--- config.mk ---
export PLATFORM = ihp-sg13g2
export DESIGN_NAME = key_event_fifo
export DESIGN_NICKNAME = d
export VERILOG_FILES = /design/src/rtl/key_event_fifo.sv
export SDC_FILE = /design/constraint.sdc
export NUM_CORES = 1
export LEC_CHECK = 0
export ABC_CLOCK_PERIOD_IN_PS = 1300
export BUFFER_PORTS_ARGS = -buffer_cell sg13g2_buf_2
export CORE_MARGIN = 20
export CORE_UTILIZATION = 58
export DETAILED_ROUTE_END_ITERATION = 10
export PLACE_DENSITY_LB_ADDON = 0.08
export SYNTH_ARGS = -nofsm -noshare
export SYNTH_HDL_FRONTEND = slang
export SYNTH_SLANG_ARGS = --single-unit
--- constraint.sdc ---
create_clock -name clk100mhz -period 1.3 [get_ports clk100mhz]
set_input_delay 0.13 -clock clk100mhz [delete_from_list [all_inputs] [get_ports clk100mhz]]
set_output_delay 0.13 -clock clk100mhz [all_outputs]
set_load 0.005 [all_outputs]
--- src/rtl/key_event_fifo.sv ---
// Turns debounced key levels into one-shot key events and queues them in a show-ahead FIFO.
// Define KEY_EVT_REPEAT_EN to add auto-repeat for a single held key.
module key_event_fifo #(
  parameter int unsigned DEPTH      = 8,
  parameter int unsigned AW         = 3,
  parameter int unsigned REPEAT_DLY = 50_000_000,
  parameter int unsigned REPEAT_PER = 20_000_000
) (
  input  logic          clk100mhz,
  input  logic          clr,
  input  logic [4:0]    key_lvl,
  input  logic          evt_rd,
  input  logic          clr_ovf,
  output logic          evt_valid,
  output logic [2:0]    evt_code,
  output logic          evt_full,
  output logic [AW:0]   evt_cnt,
  output logic          evt_ovf
);

  localparam logic [AW:0] C_DEPTH = (AW+1)'(DEPTH);

  logic [4:0]    r_lvl_q, r_lvl_d, r_pend;
  logic [4:0]    w_press, w_served, w_rep;
  logic [2:0]    w_code;
  logic          w_wr_req, w_rd_en, w_wr_acc, w_drop;
  logic [2:0]    r_mem [DEPTH];
  logic [AW-1:0] r_wr_ptr, r_rd_ptr;
  logic [AW:0]   r_cnt, w_cnt_nxt;
  logic          r_valid, r_full, r_ovf;

  assign w_press  = (r_lvl_q & ~r_lvl_d) | w_rep;
  assign w_served = r_pend & (~r_pend + 5'd1);
  assign w_wr_req = |r_pend;
  assign w_rd_en  = evt_rd & r_valid;
  assign w_wr_acc = w_wr_req & (~r_full | w_rd_en);
  assign w_drop   = w_wr_req & r_full & ~w_rd_en;

  // Event code of the lowest pending key
  always_comb begin
    w_code = 3'd0;
    case (w_served)
      5'b00001: w_code = 3'd1;
      5'b00010: w_code = 3'd2;
      5'b00100: w_code = 3'd3;
      5'b01000: w_code = 3'd4;
      5'b10000: w_code = 3'd5;
      default:  w_code = 3'd0;
    endcase
  end

  // Next occupancy from accepted write and effective read
  always_comb begin
    w_cnt_nxt = r_cnt;
    case ({w_wr_acc, w_rd_en})
      2'b10:   w_cnt_nxt = r_cnt + {{AW{1'b0}}, 1'b1};
      2'b01:   w_cnt_nxt = r_cnt - {{AW{1'b0}}, 1'b1};
      default: w_cnt_nxt = r_cnt;
    endcase
  end

  // Level history starts all-ones so keys held through reset stay silent until re-pressed
  always_ff @(posedge clk100mhz or negedge clr) begin
    if (!clr) begin
      r_lvl_q <= 5'b11111;
      r_lvl_d <= 5'b11111;
      r_pend  <= 5'd0;
    end else begin
      r_lvl_q <= key_lvl;
      r_lvl_d <= r_lvl_q;
      r_pend  <= (r_pend & ~w_served) | w_press;
    end
  end

  // FIFO pointers, registered count and status flags
  always_ff @(posedge clk100mhz or negedge clr) begin
    if (!clr) begin
      r_wr_ptr <= {AW{1'b0}};
      r_rd_ptr <= {AW{1'b0}};
      r_cnt    <= {(AW+1){1'b0}};
      r_valid  <= 1'b0;
      r_full   <= 1'b0;
    end else begin
      if (w_wr_acc) r_wr_ptr <= r_wr_ptr + {{(AW-1){1'b0}}, 1'b1};
      if (w_rd_en)  r_rd_ptr <= r_rd_ptr + {{(AW-1){1'b0}}, 1'b1};
      r_cnt   <= w_cnt_nxt;
      r_valid <= (w_cnt_nxt != {(AW+1){1'b0}});
      r_full  <= (w_cnt_nxt == C_DEPTH);
    end
  end

  // Entry storage; only entries below the count are ever presented
  always_ff @(posedge clk100mhz) begin
    if (w_wr_acc) r_mem[r_wr_ptr] <= w_code;
  end

  // Sticky overflow; a drop wins over a same-cycle clear
  always_ff @(posedge clk100mhz or negedge clr) begin
    if (!clr) begin
      r_ovf <= 1'b0;
    end else if (w_drop) begin
      r_ovf <= 1'b1;
    end else if (clr_ovf) begin
      r_ovf <= 1'b0;
    end
  end

`ifdef KEY_EVT_REPEAT_EN
  localparam logic [26:0] C_FIRST  = 27'(REPEAT_DLY - 1);
  localparam logic [26:0] C_NEXT   = 27'(REPEAT_DLY - 1 + REPEAT_PER);
  localparam logic [26:0] C_RELOAD = 27'(REPEAT_DLY);

  logic [26:0] r_hold;
  logic        w_one_hot, w_hold_clr, w_inject;

  assign w_one_hot  = (r_lvl_q != 5'd0) && ((r_lvl_q & (r_lvl_q - 5'd1)) == 5'd0);
  assign w_hold_clr = (r_lvl_q != r_lvl_d) || !w_one_hot;
  assign w_inject   = !w_hold_clr && ((r_hold == C_FIRST) || (r_hold == C_NEXT));
  assign w_rep      = w_inject ? r_lvl_q : 5'd0;

  // Hold timer folds back after each periodic repeat instead of growing unbounded
  always_ff @(posedge clk100mhz or negedge clr) begin
    if (!clr) begin
      r_hold <= 27'd0;
    end else if (w_hold_clr) begin
      r_hold <= 27'd0;
    end else if (r_hold == C_NEXT) begin
      r_hold <= C_RELOAD;
    end else begin
      r_hold <= r_hold + 27'd1;
    end
  end
`else
  logic w_unused_cfg;
  assign w_unused_cfg = (REPEAT_DLY != REPEAT_PER);
  assign w_rep        = 5'd0;
`endif

  assign evt_valid = r_valid;
  assign evt_code  = r_valid ? r_mem[r_rd_ptr] : 3'd0;
  assign evt_full  = r_full;
  assign evt_cnt   = r_cnt;
  assign evt_ovf   = r_ovf;

endmodule

Word level (Yosys, flattened, before mapping):

Memories as Yosys holds them, arrays and structs flattened.
Cells that the tools add are included.

* reduce and logical (&&, ||, !) cells: 3
* equal/unequal tests: 8
* bitwise logic cells: 14
* mux-type cells: 7
* add/subtract/negate cells: 5

Operators with widths (count)
* 5-bit bitwise AND: 3
* 5-bit NOT: 3
* 3-bit case mux with 5 select lines: 1
* 4-bit case mux with 2 select lines: 1
* 3-bit by 1-bit adder with 3-bit output (second input constant): 2
* 5-bit by 1-bit adder with 5-bit output (second input constant): 1
* 5-bit by 1-bit equality test with 1-bit output (second input constant): 1
* 5-bit by 2-bit equality test with 1-bit output (second input constant): 1
* 5-bit by 3-bit equality test with 1-bit output (second input constant): 1
* 5-bit by 4-bit equality test with 1-bit output (second input constant): 1
* 5-bit equality test (second input constant): 1
* 5-bit bitwise OR: 1
* 5-bit OR reduction: 1
* 4-bit by 1-bit adder with 4-bit output (second input constant): 1
* 1-bit bitwise AND: 4
* 4-bit equality test (second input constant): 1
* 1-bit two-way mux: 4
* 4-bit nonzero test: 1
* 4-bit by 1-bit subtractor with 4-bit output (second input constant): 1
* 3-bit two-way mux: 1
* 2-bit by 1-bit equality test with 1-bit output (second input constant): 1
* 2-bit equality test (second input constant): 1
* 1-bit NOT: 2
* 2-bit nonzero test: 1
* 1-bit bitwise OR: 1

* word-level logic and storage cells: 47
* bits in registers: 28
* memories kept: 1
* RAM bits: 24
* output and inout port bits: 10
* input port bits: 9

Memories
* r_mem: depth 8, width 3, rd ports 1, clocked after memory_dff 0, wr ports 1, RTL line 27 `logic [2:0] r_mem [DEPTH];`

Logic depth before layout (Yosys ltp):

Gate-level depths: netlist (run 1).

* depth in word-level cells: 6
* depth in mapped cells: 5
* gate-level depth less buffers: 4

Least setup slack after synthesis (run 1):

OpenSTA, ideal clock, no wires.

* path kind: reg-to-reg
* start point: register r_valid, in the netlist evt_valid
* end point: memory r_mem[3][0]
* data arrival time: 0.954 ns
* cell stages (with the launch flop): 6
* clock period less this slack: 1.073 ns
* library setup time: 0.119 ns
* required time: 1.181 ns
* setup slack: 0.227 ns
* buffers on the path: 1
* path through: dfrbpq_1 -> nand2_2 -> a22oi_1 -> buf_2 -> nand4_1 -> mux2_1

* cells in the longest elaborated chain, start to end: 5

RTL lines
* from (decl): RTL line 30 `logic r_valid, r_full, r_ovf;`
* from (signal assigned): RTL line 87 `r_valid <= (w_cnt_nxt != {(AW+1){1'b0}});`
* 1-bit bitwise AND: RTL line 35 `assign w_rd_en = evt_rd & r_valid;`
* 1-bit bitwise OR: RTL line 36 `assign w_wr_acc = w_wr_req & (~r_full | w_rd_en);`
* 1-bit bitwise AND: RTL line 36
* 1-bit two-way mux: RTL line 94 `if (w_wr_acc) r_mem[r_wr_ptr] <= w_code;`
* 1-bit two-way mux (not written as such): RTL line 94
* to (decl): RTL line 27

No other way between the ends.

Final worst setup path (run 1):

* start point: register r_pend[1]
* end point: memory r_mem[5][2]

* cells in the longest elaborated chain, start to end: 5
* elaborated cells between the ends (all ways): 13
* those cells by class: 1 x add/sub; 5 x eq/ne; 3 x mux; 3 x bitwise; 1 x reduce/logical

RTL lines
* from (decl): RTL line 23 `logic [4:0] r_lvl_q, r_lvl_d, r_pend;`
* from (signal assigned): RTL line 71 `r_pend <= (r_pend & ~w_served) | w_press;`
* 5-bit NOT: RTL line 33 `assign w_served = r_pend & (~r_pend + 5'd1);`
* 5-bit by 1-bit adder with 5-bit output: RTL line 33
* 5-bit bitwise AND: RTL line 33
* 5-bit equality test (tied with other cells): RTL line 42 `case (w_served)`
* 3-bit case mux with 5 select lines: RTL line 42

Several ways; a longest one is shown, not always the timed one.

==> reports/metrics.cfg, run 1 <==
[status]
status=finished, final reports clean

[timing]
setup_viol=0
slew_headroom_pct=82.0
fin_crit_ns=1.20
fmax_mhz=833
clock_skew_ns=0.00497
finalCritPeriodShare_pct=92.3
hold_viol=0
maxSlewViolCount=0
fin_tns_setup_ns=0
tightest_slew_ns=0.451
drv_fanout=0

[placed_design]
place.gp.congestion=0.490
portBuffers=18
hpwl_um=4550

[floorplan]
dieArea_um2=15400
start_util_pct=61.8
die_width_um=124
num_tap_cells=0
rows=21
io_pins=19
core_um2=6670
die_h_um=124

[pwr]
power.leakage_nw=153
p_total_mw=5.29
ir_worst_vdd_mv=8.67
p_per_area_nw_per_um2=1110

[drt]
route.metal3.wl_um=2620
metal2_length_um=3380
first_pass_iters=4
drc=0
wl_per_cell_um=25.0
num_vias=1418
dr.first_iter.drc_count=69
routed-wl-metal4_um=52
wirelength_um=6060
ant_nets=0
avgViaCountPerCell=5.86

[final_layout]
drive_gt1_share_pct=12.8
layout.nets=249
syn2layout_area_growth_pct=15.2
num_antenna_cells=0

[setup_path]
cp_data_required_time_ns=1.41
cpLargestDelayFamily=simple AND/OR/NAND/NOR gates
critPathKind=flip-flop to flip-flop
cp_slowest_cell=nor3_1
start_kind=flip-flop
crit_buf_inv=0
path_max_fanout=6
max_stage_delay_ns=0.23
r2r_slack_ns=0.1
worst_ep_arrival_time_ns=1.31
end_kind=flip-flop
crit_path_cell_trace=nor3_1 > a22oi_1 > nand3_1 > mux2_1

[synthesis]
yosysMostFrequentCell=dfrbpq_1
synth_mux_area_share_pct=17.4
synthCells=177
yosys.area_share.simple_pct=9.03
synth_compound_area_share_pct=4.79
synth_flop_cell=dfrbpq_1
netlist.area_leader.share_pct=61.8
synth_top_cells_by_count=52 x dfrbpq_1, 27 x mux2_1, 17 x inv_1
ys_ff_latch=52
synth.largest_area_cell=dfrbpq_1
avgSynthCellArea_um2=23.3
ys_warn_count=1
synth_xor_area_share_pct=3.52
ys_types=27
synth_comb_area_leader=multiplexers
synth.area.top_cells=dfrbpq_1 62%, mux2_1 12%, mux4_1 5.5%
synth.cell_area_um2=4120
seq_area_frac_synth_pct=61.8

[clocking]
cts_buffer_depth=2
cts_tree=built
cts.sinks=52
numCtsBuffers=9
clk_latency_ns=0.23
cts-htree-levels=3
clkTransAtPathRegs_ns=0.05
cts-root-buf=buf_4

[global_routing]
grt_antenna_before_repair=0
grt_pass1_wl_um=10100
grt_use_total_pct=5.87
grt_pass1_vias=1540
grt_max_degree=9
grt_overflow=0

[flow_run]
drv_cap=0

[worst_hold_path]
hp-class=input pin to flip-flop

==> placed cells by master (no fill, tap or decap), types with 2 or more instances in the layout <==
| cell type | Yosys | routed |
|---|---|---|
| a21oi_1 | 3 | 3 |
| a221oi_1 | 2 | 2 |
| a22oi_1 | 6 | 6 |
| and2_1 | 7 | 7 |
| buf_1 | 3 | 9 |
| buf_2 | 2 | 18 |
| buf_4 | 0 | 10 |
| dfrbpq_1 | 52 | 52 |
| dlygate4sd3_1 | 0 | 5 |
| inv_1 | 17 | 21 |
| mux2_1 | 27 | 27 |
| mux4_1 | 6 | 6 |
| nand2_1 | 4 | 4 |
| nand3_1 | 7 | 7 |
| nand4_1 | 3 | 3 |
| nor2_1 | 8 | 8 |
| nor3_1 | 2 | 2 |
| nor4_1 | 2 | 2 |
| o21ai_1 | 7 | 7 |
| or2_1 | 2 | 2 |
| tiehi | 1 | 24 |
| xnor2_1 | 9 | 9 |
==> cell families after synthesis <==
kind of cell	Yosys count
simple gates	40
flops	52
mux	33
other cells	1
compound gates	19
buf+inv	22
xor+xnor	10
==> worst paths after layout <==
check                            from          end  cells after the start
max reg2reg                 r_pend[1]  r_mem[5][2]                      4
min reg2reg                r_lvl_q[2]   r_lvl_d[2]                      0
max in group asynchronous         clr      evt_ovf                      2
min                           clr_ovf      evt_ovf                      2
min in group asynchronous         clr   r_lvl_d[1]                      1
max                         r_pend[1]  r_mem[5][2]                      4
==> cell type report <==
cell class | instances | area (um2)
Sequential cell | 52 | 2550
Fill cell | 270 | 1920
Multi-Input combinational cell | 102 | 1430
Timing Repair Buffer | 34 | 348
Tie cell | 24 | 174
Clock buffer | 9 | 131
Inverter | 17 | 92.5
Clock inverter | 4 | 21.8
==> repair_timing <==
action	CTS	global route
pin swaps	0	1
setup buffers	0	1
endpoints found under the hold margin	5	0
hold buffers	5	0
endpoints found under the setup margin	2	5
gates resized for setup	1	1
==> metrics by stage <==
| step | cell area (um2) | hold WS, ns | instances | setup WS [ns] | util [%] |
|---|---|---|---|---|---|
| after global routing | 4750 | 0.0428 | 242 | -0.0114 | 71.2 |
| after detailed placement | 4490 | 0.201 | 223 | 0.104 | 67.3 |
| after CTS | 4720 | 0.0512 | 241 | 0.0382 | 70.9 |
| final | 4750 | 0.0592 | 242 | 0.0998 | 71.2 |
| after global placement | 4490 | 0.199 | 223 | 0.136 | 67.3 |
| after floorplan | 4290 | 0.181 | 200 | 0.227 | - |
==> report_power, final <==
part | internal (mW) | switching [mW]
registers | 2.92 | 0.323
clock network | 0.264 | 0.328
logic | 0.919 | 0.527
total | 4.11 | 1.18
==> state kept, by name, summed over array words and instances (netlist names) <==
signal and flops:
evt_cnt 4, evt_full 1, evt_ovf 1, evt_valid 1, r_lvl_d 5, r_lvl_q 5, r_mem 24, r_pend 5
r_rd_ptr 3, r_wr_ptr 3
==> layer usage <==
metal / global-route usage, % / share of wire, % / up-vias
Metal5: 0 / 0 / -
Metal4: 0 / 0.86 / 0
Metal3: 8.64 / 43 / 11
Metal2: 15.8 / 56 / 629
Metal1: - / - / 778
Note: power is estimated with default switching activity, not from simulation.
==> inputs of run 2 (changes only) <==
--- a/config.mk
+++ b/config.mk
@@ -8,7 +8,7 @@
 export ABC_CLOCK_PERIOD_IN_PS = 1300
 export BUFFER_PORTS_ARGS = -buffer_cell sg13g2_buf_2
 export CORE_MARGIN = 20
-export CORE_UTILIZATION = 58
+export CORE_UTILIZATION = 55
 export DETAILED_ROUTE_END_ITERATION = 10
 export PLACE_DENSITY_LB_ADDON = 0.08
 export SYNTH_ARGS = -nofsm -noshare
==> reports/metrics.cfg, run 2 (same netlist as run 1, synthesis figures left out) <==
[clocking]
cts-root-buf=buf_4
numCtsBuffers=9  ; unchanged
cts-htree-levels=3  ; unchanged
cts.sinks=52  ; unchanged
cts_tree=built
cts_buffer_depth=2  ; unchanged
clkTransAtPathRegs_ns=0.05  ; about the same
clk_latency_ns=0.24  ; about the same

[drt]
first_pass_iters=4  ; unchanged
ant_nets=0  ; unchanged
avgViaCountPerCell=5.75  ; -1.9%
drc=0  ; unchanged
num_vias=1437  ; +1.3%
wl_per_cell_um=23.8  ; -5.0%
wirelength_um=5950  ; -1.9%
dr.first_iter.drc_count=109  ; +58%

[setup_path]
start_kind=flip-flop
worst_ep_arrival_time_ns=1.32  ; about the same
cpLargestDelayFamily=simple AND/OR/NAND/NOR gates
critPathKind=flip-flop to flip-flop
path_max_fanout=5  ; -1
rr_worst_depth=5  ; +1
r2r_slack_ns=0.10  ; about the same
max_stage_delay_ns=0.30  ; +0.07 ns
crit_buf_inv=1  ; +1
end_kind=flip-flop
cp_slowest_cell=nand4_1
crit_path_cell_trace=nor3_1 > buf_1 > a22oi_1 > nand4_1 > mux2_1
cp_data_required_time_ns=1.42  ; about the same
r2r-start=r_pend[2]
r2r_end=r_mem[3][1]

[floorplan]
die_h_um=127  ; +1.8%
rows=22  ; +4.8%
die_width_um=127  ; +1.8%
core_um2=7150  ; +7.2%
start_util_pct=57.7  ; -4.1 points
num_tap_cells=0  ; unchanged
io_pins=19  ; unchanged
dieArea_um2=16000  ; +3.7%

[timing]
fin_ws_ns=0.102  ; +0.00200 ns
finalCritPeriodShare_pct=92.2  ; -0.15 points
fin_tns_setup_ns=0  ; unchanged
clock_skew_ns=0.00738  ; +0.00241 ns
maxSlewViolCount=0  ; unchanged
setup_viol=0  ; unchanged
drv_fanout=0  ; unchanged
fmax_mhz=835  ; +0.17%
fin_crit_ns=1.20  ; -0.00200 ns
slew_headroom_pct=83.6  ; +1.6 points
hold_viol=0  ; unchanged
tightest_slew_ns=0.411  ; -0.0408 ns
rsz0062_at_grt=no

[global_routing]
grt_pass1_vias=1529  ; -0.71%
grt_overflow=0  ; unchanged
grt_max_degree=9  ; unchanged
grt_pass1_wl_um=9840  ; -2.9%
grt_antenna_before_repair=0  ; unchanged
grt_use_total_pct=5.63  ; -0.24 points

[final_layout]
final_common_cell=dfrbpq_1
layout_common_cells=52 x dfrbpq_1, 27 x mux2_1, 24 x tiehi
largest_reg_flops=24  ; unchanged
drive_gt1_share_pct=13.2  ; +0.39 points
num_antenna_cells=0  ; unchanged
final_cells=250  ; +3.3%
post-route-cell-area_um2=4810  ; +1.3%
layout.nets=257  ; +3.2%
syn2layout_area_growth_pct=16.7
largest-register=r_mem

[worst_hold_path]
whs_endpoint=evt_ovf
hold_start=clr_ovf
hold_depth=2  ; unchanged
hp-class=input pin to flip-flop

[pwr]
p_per_area_nw_per_um2=1100  ; -1.1%
ir_worst_vdd_mv=6.69  ; -23%
power.leakage_nw=174  ; +14%

[placed_design]
hpwl_um=4460  ; -1.9%
portBuffers=18  ; unchanged
dp_cells=231  ; +3.6%
place_ws_ns=0.0924  ; -0.0115 ns
dpl_cell_area_um2=4550  ; +1.4%
place.gp.congestion=0.506  ; +3.1%

[flow_run]
drv_cap=0  ; unchanged

[status]
status=finished, final reports clean

[run 2: how the worst max path moves through the flow]
stage	start	endpoint	slack, ns	depth (start not counted)
detailed placement	r_pend[2]	r_mem[7][1]	0.09	5
finish	r_pend[2]	r_mem[3][1]	0.10	5
global placement	r_pend[2]	r_mem[7][1]	0.11	5
CTS	r_rd_ptr[0]	evt_code[2]	0.05	5
floorplan	evt_valid	r_mem[3][0]	0.23	5
global route	r_pend[2]	r_mem[3][1]	0.002	5
[run 2: metal layers]
layer   vias to the layer above  GRT usage, %  share of wire (%)  routed length, um
Metal5                        -             0                  0                  0
Metal1                      785             -                  -                  -
Metal3                       19          8.43                 44               2600
Metal4                        0             0                1.8                107
Metal2                      633          15.0                 54               3240
[run 2: area by class of cell]
cell class / count / area, um2
tie cells: 24 / 174
flip-flops and latches: 52 / 2550
clock buffers: 9 / 131
multi-input cells: 102 / 1430
fillers: 339 / 2340
clock inverters: 4 / 21.8
inverters: 17 / 92.5
repair buffers: 42 / 410
[run 2: per-stage QoR]
step | util (%) | power [mW] | hold slack (ns)
CTS | 66.8 | 5.30 | 0.00212
detailed placement | 63.6 | 4.69 | 0.195
finish | 67.3 | 5.29 | 0.0276
global route | 67.3 | 5.55 | 0.00352
global placement | 63.6 | 4.65 | 0.197
floorplan | - | 4.24 | 0.181
[run 2: where the power goes]
part	internal, mW	switching [mW]
registers	2.92	0.308
logic	0.931	0.529
clock network	0.264	0.338
total	4.12	1.17
[run 2: what timing repair did]
item                                    4_1_cts  5_1_grt
setup buffers                                 0        1
hold endpoints to repair                      4        1
gates resized for setup                       1        1
pin swaps                                     0        1
gates cloned                                  0        0
endpoints found under the setup margin        2        5
hold buffers                                  4        1
